$ cat config.mk
export PLATFORM = ihp-sg13g2
export DESIGN_NAME = crc_serial_engine
export DESIGN_NICKNAME = d
export VERILOG_FILES = /design/src/rtl/crc_pkg.sv /design/src/rtl/crc_lfsr_step.sv /design/src/rtl/crc_serial_engine.sv
export SDC_FILE = /design/constraint.sdc
export NUM_CORES = 1
export LEC_CHECK = 0
export ABC_AREA = 1
export BUFFER_PORTS_ARGS = -buffer_cell sg13g2_buf_2
export CORE_UTILIZATION = 52
export CTS_BUF_LIST = sg13g2_buf_16
export DETAILED_ROUTE_END_ITERATION = 8
export PLACE_DENSITY = 0.75
export SLEW_MARGIN = 40
export SYNTH_ARGS = -nofsm -noshare
export SYNTH_HDL_FRONTEND = slang
export SYNTH_HIERARCHICAL = 1
export SYNTH_SLANG_ARGS = --single-unit
$ cat constraint.sdc
create_clock -name clk -period 1.05 [get_ports clk]
set_input_delay 0.105 -clock clk [delete_from_list [all_inputs] [get_ports clk]]
set_output_delay 0.105 -clock clk [all_outputs]
set_load 0.01 [all_outputs]
$ cat src/rtl/crc_pkg.sv
// Shared types and constants for the serial CRC engine family.
package crc_pkg;

    typedef enum logic [1:0] {
        IDLE  = 2'd0,
        MSG   = 2'd1,
        FLUSH = 2'd2,
        DONE  = 2'd3
    } state_e;

    localparam logic MODE_GEN = 1'b0;
    localparam logic MODE_CHK = 1'b1;

    // Generator polynomials written without the implicit top term.
    localparam logic [2:0]  CRC3_GSM    = 3'b011;
    localparam logic [7:0]  CRC8_ATM    = 8'h07;
    localparam logic [15:0] CRC16_CCITT = 16'h1021;

endpackage

$ cat src/rtl/crc_lfsr_step.sv
// One MSB-first polynomial division step: shift in one bit and fold the
// polynomial back in when the bit falling off the top was set.
module crc_lfsr_step #(
    parameter int               CRC_W = 3,
    parameter logic [CRC_W-1:0] POLY  = 3'b011
) (
    input  logic [CRC_W-1:0] crc_i,
    input  logic             bit_i,
    output logic [CRC_W-1:0] crc_next_o
);

    logic feedback;

    assign feedback = crc_i[CRC_W-1];

    // Modulo-2 shift-and-subtract, truncated to CRC_W bits.
    always_comb begin
        crc_next_o = {crc_i[CRC_W-2:0], bit_i} ^ (feedback ? POLY : '0);
    end

endmodule

$ cat src/rtl/crc_serial_engine.sv
// Serial CRC engine: generates {msg, crc} codewords or checks received
// codewords, with bit-level valid/ready in, result valid/ready out.
module crc_serial_engine
    import crc_pkg::*;
#(
    parameter int               MSG_W = 5,
    parameter int               CRC_W = 3,
    parameter logic [CRC_W-1:0] POLY  = CRC3_GSM,
    parameter logic [CRC_W-1:0] INIT  = '0,
    parameter int               CW_W  = MSG_W + CRC_W
) (
    input  logic            clk,
    input  logic            rst_n,
    input  logic            en,
    input  logic            abort,
    input  logic            mode,
    input  logic            bit_in,
    input  logic            bit_valid,
    output logic            bit_ready,
    output logic            out_valid,
    input  logic            out_ready,
    output logic [CW_W-1:0] codeword,
    output logic [CRC_W-1:0] crc_out,
    output logic            crc_err,
    output logic            busy
);

    localparam int              CNT_W      = $clog2(CW_W + 1);
    localparam logic [CNT_W-1:0] MSG_LAST   = CNT_W'(MSG_W);
    localparam logic [CNT_W-1:0] CW_LAST    = CNT_W'(CW_W);
    localparam logic [CNT_W-1:0] FLUSH_LAST = CNT_W'(CRC_W - 1);

    state_e            state_q;
    logic              mode_q;
    logic [CRC_W-1:0]  crc_q;
    logic [CNT_W-1:0]  count_q;
    // The newest bit of a check-mode codeword comes straight from bit_in,
    // so only CW_W-1 earlier bits ever need to be stored.
    logic [CW_W-2:0]   data_q;
    logic              bitReady_q;
    logic              outValid_q;
    logic [CW_W-1:0]   codeword_q;
    logic [CRC_W-1:0]  crcOut_q;
    logic              crcErr_q;

    logic              stepBit;
    logic [CRC_W-1:0]  crcStep;
    logic              modeEff;
    logic [CNT_W-1:0]  countInc;
    logic              clearFrame;

    crc_lfsr_step #(
        .CRC_W (CRC_W),
        .POLY  (POLY)
    ) u_step (
        .crc_i      (crc_q),
        .bit_i      (stepBit),
        .crc_next_o (crcStep)
    );

    // Per-cycle helpers: flush feeds zeros, the first bit of a frame takes the
    // live mode pin and restarts the count, and the counter saturates.
    always_comb begin
        stepBit    = (state_q == FLUSH) ? 1'b0 : bit_in;
        modeEff    = (state_q == IDLE) ? mode : mode_q;
        countInc   = count_q;
        if (state_q == IDLE) begin
            countInc = CNT_W'(1);
        end else if (count_q != CW_LAST) begin
            countInc = count_q + CNT_W'(1);
        end
        clearFrame = abort | ((state_q == DONE) & out_ready);
    end

    // Frame sequencer with registered handshake and result outputs; nothing
    // moves while en is low, and abort or a taken result restarts the frame.
    always_ff @(posedge clk or negedge rst_n) begin
        if (!rst_n) begin
            state_q    <= IDLE;
            mode_q     <= MODE_GEN;
            crc_q      <= INIT;
            count_q    <= '0;
            data_q     <= '0;
            bitReady_q <= 1'b1;
            outValid_q <= 1'b0;
            codeword_q <= '0;
            crcOut_q   <= '0;
            crcErr_q   <= 1'b0;
        end else if (en) begin
            if (clearFrame) begin
                state_q    <= IDLE;
                mode_q     <= MODE_GEN;
                crc_q      <= INIT;
                count_q    <= '0;
                data_q     <= '0;
                bitReady_q <= 1'b1;
                outValid_q <= 1'b0;
                codeword_q <= '0;
                crcOut_q   <= '0;
                crcErr_q   <= 1'b0;
            end else begin
                case (state_q)
                    IDLE, MSG: begin
                        if (bit_valid) begin
                            mode_q  <= modeEff;
                            crc_q   <= crcStep;
                            count_q <= countInc;
                            data_q  <= {data_q[CW_W-3:0], bit_in};
                            state_q <= MSG;
                            if ((modeEff == MODE_GEN) && (countInc == MSG_LAST)) begin
                                state_q    <= FLUSH;
                                count_q    <= '0;
                                bitReady_q <= 1'b0;
                            end else if ((modeEff == MODE_CHK) && (countInc == CW_LAST)) begin
                                state_q    <= DONE;
                                bitReady_q <= 1'b0;
                                outValid_q <= 1'b1;
                                codeword_q <= {data_q, bit_in};
                                crcOut_q   <= crcStep;
                                crcErr_q   <= |crcStep;
                            end
                        end
                    end
                    FLUSH: begin
                        crc_q   <= crcStep;
                        count_q <= countInc;
                        if (count_q == FLUSH_LAST) begin
                            state_q    <= DONE;
                            outValid_q <= 1'b1;
                            codeword_q <= {data_q[MSG_W-1:0], crcStep};
                            crcOut_q   <= crcStep;
                            crcErr_q   <= 1'b0;
                        end
                    end
                    DONE: begin
                        state_q <= DONE;
                    end
                endcase
            end
        end
    end

    assign bit_ready = bitReady_q;
    assign out_valid = outValid_q;
    assign codeword  = codeword_q;
    assign crc_out   = crcOut_q;
    assign crc_err   = crcErr_q;
    assign busy      = (state_q != IDLE);

endmodule

==> results of run 1 <==
power by group through the flow:
stage / registers, mW / logic, mW / clock network, mW
2_1_floorplan: 1.92 / 0.337 / 0
3_3_place_gp: 1.91 / 0.572 / 0
3_5_place_dp: 1.91 / 0.585 / 0
4_1_cts: 1.91 / 0.623 / 1.68
5_1_grt: 1.93 / 0.761 / 1.73
6_report: 1.91 / 0.688 / 1.66
how the worst max path moves through the flow:
stage | startpoint | endpoint | slack, ns | cells after the start
final | state_q[1] | mode_q | -0.09 | 13
after global routing | count_q[3] | codeword[0] | -0.18 | 10
after CTS | state_q[1] | codeword[0] | -0.06 | 11
after detailed placement | state_q[1] | codeword[0] | -0.13 | 11
after global placement | state_q[1] | codeword[6] | -0.09 | 9
after floorplan | state_q[1] | out_valid | 0.006 | 11
cell families after synthesis:
logic type	after synthesis	synth area share [%]
mux	3	1.80
simple gates	110	30.5
flops	31	50.2
buf+inv	33	7.32
xor+xnor	3	1.44
compound gates	29	8.76
area by class of cell:
type | count | area, um2 | share of cell area [%]
Clock buffer | 9 | 408 | 9.62
Timing Repair Buffer | 84 | 738 | 17.4
Inverter | 27 | 183 | 4.32
Multi-Input combinational cell | 145 | 1380 | 32.5
Sequential cell | 31 | 1530 | 36.0
Clock inverter | 1 | 5.44 | 0.128
routing by layer:
metal	track usage [%]	share of wire (%)	up-vias
Metal1	-	-	862
Metal5	0	0	-
Metal4	0	4.3	0
Metal3	10.3	42	52
Metal2	18.6	54	695
per-stage QoR:
stage                     std cells  power (mW)  setup WS, ns  TNS [ns]
after CTS                       288        4.21       -0.0623    -0.915
after floorplan                 209        2.25       0.00569         0
final                           297        4.26       -0.0940     -1.72
after global routing            297        4.41        -0.177     -4.20
after global placement          271        2.48       -0.0855     -1.05
after detailed placement        271        2.50        -0.133     -1.59
repair_timing:
action / 4_1_cts / 5_1_grt
pin swaps: 12 / 11
hold endpoints to repair: 0 / 0
endpoints found under the setup margin: 25 / 31
gates cloned: 0 / 0
setup buffers: 10 / 9
gates resized for setup: 18 / 33
registers in the layout, indices dropped and copies added, names as in the netlist:
signal,count
codeword,8
data_q,7
count_q,4
crc_out,3
crc_q,3
state_q,2
bit_ready,1
crc_err,1
mode_q,1
out_valid,1
cell usage in the layout, fill, tap and decap left out, types with 2 or more instances in the layout:
| master | synthesis | routed |
|---|---|---|
| buf_4 | 0 | 3 |
| buf_2 | 3 | 32 |
| nor2_2 | 4 | 8 |
| mux2_1 | 3 | 3 |
| xor2_1 | 2 | 2 |
| nand2_2 | 14 | 33 |
| nand2_1 | 49 | 30 |
| inv_1 | 24 | 18 |
| buf_1 | 2 | 46 |
| nor2b_2 | 1 | 3 |
| nor2_1 | 14 | 10 |
| nand3_1 | 20 | 20 |
| a21oi_1 | 5 | 4 |
| nor2b_1 | 5 | 3 |
| buf_8 | 1 | 3 |
| o21ai_1 | 23 | 23 |
| buf_16 | 0 | 9 |
| dfrbpq_1 | 31 | 25 |
| inv_4 | 1 | 2 |
| dfrbpq_2 | 0 | 6 |
| inv_2 | 2 | 7 |
worst max-delay path: cells and delay by family, from the launching register on:
| kind | cells | cell delay [ns] |
|---|---|---|
| AOI/OAI and AO/OA | 3 | 0.15 |
| buffers and inverters | 6 | 0.41 |
| DFF | 1 | 0.20 |
| and+or+nand+nor | 4 | 0.25 |
synth_stat cells (all sizes together):
library cell,instances
nor2b,6
a21oi,5
xor2,2
xnor2,1
buf,6
inv,27
nand2b,1
o21ai,23
a22oi,1
mux2,3
nor3,1
nand4,1
dfrbpq,31
nand3,20
nand2,63
nor2,18
==> impl_metrics.toml, run 1 <==
[status]
status = "finished, violations left"
violations = "setup timing"

[power]
p_sw_uw = 864
peakVddDrop_mv = 13.9
seqPwrFrac_pct = 44.8
power_density_nw_per_um2 = 1000
leakagePower_nw = 111
power_frac_clock_pct = 39.0
p_comb_share_pct = 16.1
sw_frac_of_total_pct = 20.3
power.internal_mw = 3.40

[placed_design]
portBuffers = 22
place_congestion = 0.478
placed_cell_area_um2 = 3540
dp_hpwl_um = 4270

[critical_path]
reg2reg_from = "state_q[1]"
arrival_ns = 1.17
slowest_delay_ns = 0.20
endpoint_kind = "flip-flop"
cp-start-kind = "flip-flop"
r2r_end = "mode_q"
cpMaxStageDelayCell = "dfrbpq_2"
regToRegSetupSlack_ns = -0.09
critPathRequiredTime_ns = 1.08
reg2reg_depth = 13
critical_path.cell_chain = "buf_8 > inv_8 > nor2_2 > inv_2 > nor2_2 > o21ai_1 > nand2_2 > buf_1 > inv_2 > o21ai_1 > buf_4 > nand2_1 > o21ai_1"
path_class = "reg -> reg"
crit_path_frequent_cell = "o21ai_1"
path_max_fanout = 7

[routing]
antenna_left = 0
dr.pass1.iters = 4
drt-total-wl_um = 5980
route.metal4.wl_um = 257
drc = 0
vias = 1609
routedWlPerCell_um = 20.1
wl_metal2_um = 3220
wl_metal3_um = 2510
drtIter0Drc = 132
viasPerCell = 5.42

[synth]
synth.top_cells.by_area = "dfrbpq_1, nand2_1, o21ai_1, nand3_1, nand2_2"
ys_types = 23
synth_top_area_share_pct = 50.2
syn_inst = 209
yosysWarnings = 4
synth_area_per_cell_um2 = 14.5
ys_seq_area_share_pct = 50.2
ys_ff_latch = 31
syn_area_um2 = 3020
synth_top_area_cell = "dfrbpq_1"
synth.net_count = 217

[cells_and_area]
drive_gt1_share_pct = 36.4
fill_cells = 239
fin_nets = 306
fin_area_um2 = 4250
num_antenna_cells = 0
final_util_pct = 77.9
area_growth_pct = 40.4

[global_routing]
grt_pass1_wl_um = 9460
grt_max_degree = 9
grt_pass1_vias = 1582
antenna_found_initial = 0
grt_overflow_total = 0
grtUsageTotal_pct = 6.96

[timing]
fmax_mhz = 874
tightest_slew_ns = 0.227
worst_hold_slack_ns = 0.171
drv_fanout = 0
slew_violations = 0
fin_crit_sh_pct = 109
period_minus_slack_ns = 1.14
grt_setup_unrepaired = "true"
setup_viol = 26
hold_viol = 0
slew_headroom_pct = 91.0
setup_slack_ns = -0.0940
worst_clock_skew_ns = 0.00433

[hold_path]
hold_end = "data_q[0]"
hold_path_class = "in -> reg"
min-delay-start = "bit_in"
hold-path-cell-count = 3

[floorplan]
coreArea_um2 = 5450
die-area_um2 = 12400
die_height_um = 111
boundaryPins = 23
rows = 19
die_w_um = 111
tap-cell-count = 0
initial_core_util_pct = 55.5

[clocking]
root_buffer = "buf_16"
cts_buffers = 9
clk_latency_ns = 0.16
clkSinkCount = 31
postCtsHoldBufs = 0
path_clk_slew_ns = 0.02
cts_htree_levels = 3
clk_path_buf_depth = 2
cts_tree = "built"

[job]
drv_cap = 0
(Power assumes the default switching activity.)
==> inputs of run 2 (changes only) <==
- GPL_TIMING_DRIVEN: not set -> 0
==> impl_metrics.toml, run 2 (synthesis results as in run 1) <==
[timing]
setup_viol = 25
slew_violations = 0
worst_hold_slack_ns = 0.156
hold_viol = 0
grt_setup_unrepaired = "true"
tightest_slew_ns = 0.238
worst_clock_skew_ns = 0.00596
fin_crit_sh_pct = 112
slew_headroom_pct = 90.5
setup_slack_ns = -0.127
drv_fanout = 0
period_minus_slack_ns = 1.18
fmax_mhz = 850

[job]
drv_cap = 0

[critical_path]
worstSetupPathDepth = 11
reg2reg_depth = 11
path_max_fanout = 5
path_buf_inv = 3
critical_path.cell_chain = "nor2_2 > inv_4 > nand2_2 > nor2_2 > nor2b_1 > nand3_1 > nand2_2 > buf_2 > buf_2 > nand3_1 > nand2_2"
endpoint_kind = "flip-flop"
cp_top_family = "simple AND/OR/NAND/NOR gates"
slowest_delay_ns = 0.20
regToRegSetupSlack_ns = -0.13
path_class = "reg -> reg"
critPathRequiredTime_ns = 1.09
arrival_ns = 1.22
cpMaxStageDelayCell = "dfrbpq_2"
cp-start-kind = "flip-flop"
crit_path_frequent_cell = "nand2_2"

[floorplan]
tap-cell-count = 0
die-area_um2 = 12400
die_height_um = 111
boundaryPins = 23
die_w_um = 111
coreArea_um2 = 5450
rows = 19
initial_core_util_pct = 55.5

[global_routing]
grtUsageTotal_pct = 6.99
grt_pass1_vias = 1586
grt_pass1_wl_um = 9480
grt_max_degree = 9
grt_overflow_total = 0
antenna_found_initial = 0

[clocking]
clkSinkCount = 31
root_buffer = "buf_16"
cts_tree = "built"
clk_latency_ns = 0.16
cts_buffers = 9
cts_htree_levels = 3
clk_path_buf_depth = 2
path_clk_slew_ns = 0.02

[cells_and_area]
fin_cells = 277
mostFrequentLayoutCells = "nand2_1, buf_2, dfrbpq_1"
fin_area_um2 = 4080
layout_commonest_cell = "nand2_1"
num_antenna_cells = 0
drive_gt1_share_pct = 34.3
largest_reg_flops = 8
area_growth_pct = 34.8
fin_nets = 286

[routing]
drt-total-wl_um = 5660
drtIter0Drc = 96
routedWlPerCell_um = 20.4
vias = 1553
dr.pass1.iters = 4
antenna_left = 0
drc = 0
viasPerCell = 5.61

[placed_design]
dp_hpwl_um = 3920
pre_cts_slack_ns = -0.365
place_congestion = 0.477
placed_cell_area_um2 = 3280
dp_cells = 239
portBuffers = 22

[power]
peakVddDrop_mv = 11.0
leakagePower_nw = 118
power_density_nw_per_um2 = 1040
power.total_mw = 4.22

[hold_path]
hold_path_class = "in -> reg"
hold-path-cell-count = 3

[status]
status = "finished, violations left"
violations = "setup timing"
-- run 2: final timing paths --
kind,startpoint,to
max reg2reg,state_q[1],crc_err
min in group asynchronous,rst_n,codeword[3]
min,bit_in,data_q[0]
max in group asynchronous,rst_n,data_q[0]
min reg2reg,crc_out[1],crc_out[1]
max,state_q[1],crc_err
-- run 2: area by class of cell --
class / count / area, um2
fill: 250 / 1370
clock buffer: 9 / 408
multi-input combinational: 145 / 1360
sequential: 31 / 1530
clock inverter: 1 / 5.44
timing repair buffer: 58 / 548
buffer: 6 / 70.8
inverter: 27 / 161
-- run 2: layer usage --
metal / routed length [um] / GRT usage (%)
Metal2: 3030 / 18.3
Metal3: 2440 / 10.5
Metal4: 181 / 0.117
Metal5: 5 / 0
-- run 2: through the flow --
step	setup TNS [ns]	utilization (%)
global route	-4.64	74.9
global placement	-3.11	59.2
detailed placement	-5.29	60.3
finish	-2.22	74.9
floorplan	0	-
CTS	-1.59	73.1
-- run 2: power breakdown --
group	switching, mW	total, mW	internal [mW]
Clock	0.408	1.65	1.24
Sequential	0.0806	1.92	1.84
Combinational	0.350	0.657	0.307
-- run 2: timing repair --
action                                  in CTS  in global routing
resized for setup                           29                 13
endpoints found under the setup margin      30                 31
setup buffers                               23                 10
pin swaps                                   10                  8
hold buffers                                 0                  0
-- run 2: tightest hold or removal path, stage by stage --
cell and delay, ns:
buf_2 0.06, inv_1 0.05, o21ai_1 0.06
==> inputs of run 3 (changes only) <==
- clock period: 1.05 -> 0.95 ns (I/O delays scaled with it)
==> impl_metrics.toml, run 3 (synthesis results as in run 1) <==
[routing]
antenna_left = 0
dr.pass1.iters = 4
routedWlPerCell_um = 20.7
viasPerCell = 5.69
drt-total-wl_um = 6030
vias = 1655
drtIter0Drc = 96
drc = 0

[timing]
slew_violations = 0
slew_headroom_pct = 90.6
grt_setup_unrepaired = "true"
setup_slack_ns = -0.243
fin_crit_sh_pct = 126
fmax_mhz = 838
worst_clock_skew_ns = 0.00614
period_minus_slack_ns = 1.19
hold_viol = 0
setup_viol = 29
drv_fanout = 0
tightest_slew_ns = 0.236

[placed_design]
portBuffers = 22
placed_cell_area_um2 = 3290
dp_cells = 239
place_congestion = 0.477
dp_hpwl_um = 3920
pre_cts_slack_ns = -0.427

[floorplan]
tap-cell-count = 0
die-area_um2 = 12400
die_w_um = 111
rows = 19
die_height_um = 111
initial_core_util_pct = 55.5
boundaryPins = 23
coreArea_um2 = 5450

[clocking]
path_clk_slew_ns = 0.02
cts_buffers = 9
clk_path_buf_depth = 2
cts_htree_levels = 3
cts_tree = "built"
clkSinkCount = 31
clk_latency_ns = 0.16
postCtsHoldBufs = 0
root_buffer = "buf_16"

[cells_and_area]
num_antenna_cells = 0
area_growth_pct = 39.3
largest_reg_flops = 8
fin_cells = 291
fin_area_um2 = 4210
fin_nets = 294
layout_commonest_cell = "buf_1"
mostFrequentLayoutCells = "buf_1, nand2_1, nand2_2, buf_2, inv_1"
drive_gt1_share_pct = 35.4

[hold_path]
hold_path_class = "in -> reg"

[critical_path]
endpoint_kind = "flip-flop"
path_class = "reg -> reg"
cp-start-kind = "flip-flop"
path_max_fanout = 8
arrival_ns = 1.23
critPathRequiredTime_ns = 0.99

[global_routing]
grt_pass1_vias = 1590
grt_max_degree = 9
antenna_found_initial = 0
grtUsageTotal_pct = 7.06
grt_pass1_wl_um = 9580
grt_overflow_total = 0

[power]
power_density_nw_per_um2 = 1140
peakVddDrop_mv = 5.85
leakagePower_nw = 111

[job]
drv_cap = 0

[status]
status = "finished, violations left"
violations = "setup timing"
[run 3: final timing paths]
check	start	endpoint	slack, ns	depth (start not counted)
max	state_q[1]	out_valid	-0.24	11
min	bit_in	data_q[0]	0.15	3
max reg2reg	state_q[1]	out_valid	-0.24	11
min reg2reg	codeword[1]	codeword[1]	0.28	2
max in group asynchronous	rst_n	data_q[3]	0.36	3
min in group asynchronous	rst_n	count_q[2]	0.26	2
[run 3: cell type report]
| class | count | area (um2) |
|---|---|---|
| sequential | 31 | 1530 |
| multi-input combinational | 145 | 1390 |
| fill | 239 | 1230 |
| timing repair buffer | 66 | 606 |
| clock buffer | 9 | 408 |
| inverter | 27 | 171 |
| buffer | 6 | 70.8 |
| clock inverter | 7 | 38.1 |
[run 3: worst max-delay path, stage by stage (launching register included)]
cell and delay (ns):
dfrbpq_2 0.20, nor2_2 0.13, inv_4 0.05, nand2_2 0.04, nor2_2 0.04, nor2b_1 0.07
nand3_1 0.11, nand2_2 0.09, buf_2 0.10, buf_8 0.08, nand3_1 0.11, nand2_2 0.05
[run 3: layer usage]
layer	wire [um]	GRT usage, %	part of all wire [%]	vias to the layer above
Metal2	3290	18.6	55	728
Metal4	302	0.117	5.0	3
Metal1	-	-	-	854
Metal5	6	0	0.099	-
Metal3	2440	10.6	40	70
[run 3: power by group]
| part | switching, mW | internal [mW] |
|---|---|---|
| clock | 0.488 | 1.39 |
| combinational | 0.422 | 0.366 |
| sequential | 0.0867 | 2.03 |
| total | 0.997 | 3.79 |
[run 3: metrics by stage]
stage	TNS [ns]	utilization (%)	hold WS (ns)	total power, mW
after floorplan	-0.987	-	0.192	2.50
after global placement	-5.15	59.3	0.274	2.68
after detailed placement	-6.98	60.4	0.276	2.70
after CTS	-4.04	75.5	0.139	4.74
after global routing	-8.03	77.3	0.162	4.96
final	-5.26	77.3	0.147	4.79
[run 3: what timing repair did]
item,4_1_cts,5_1_grt
pin swaps,15,14
gates resized for setup,36,15
setup endpoints to repair,31,31
setup buffers,33,8
cloned,0,0
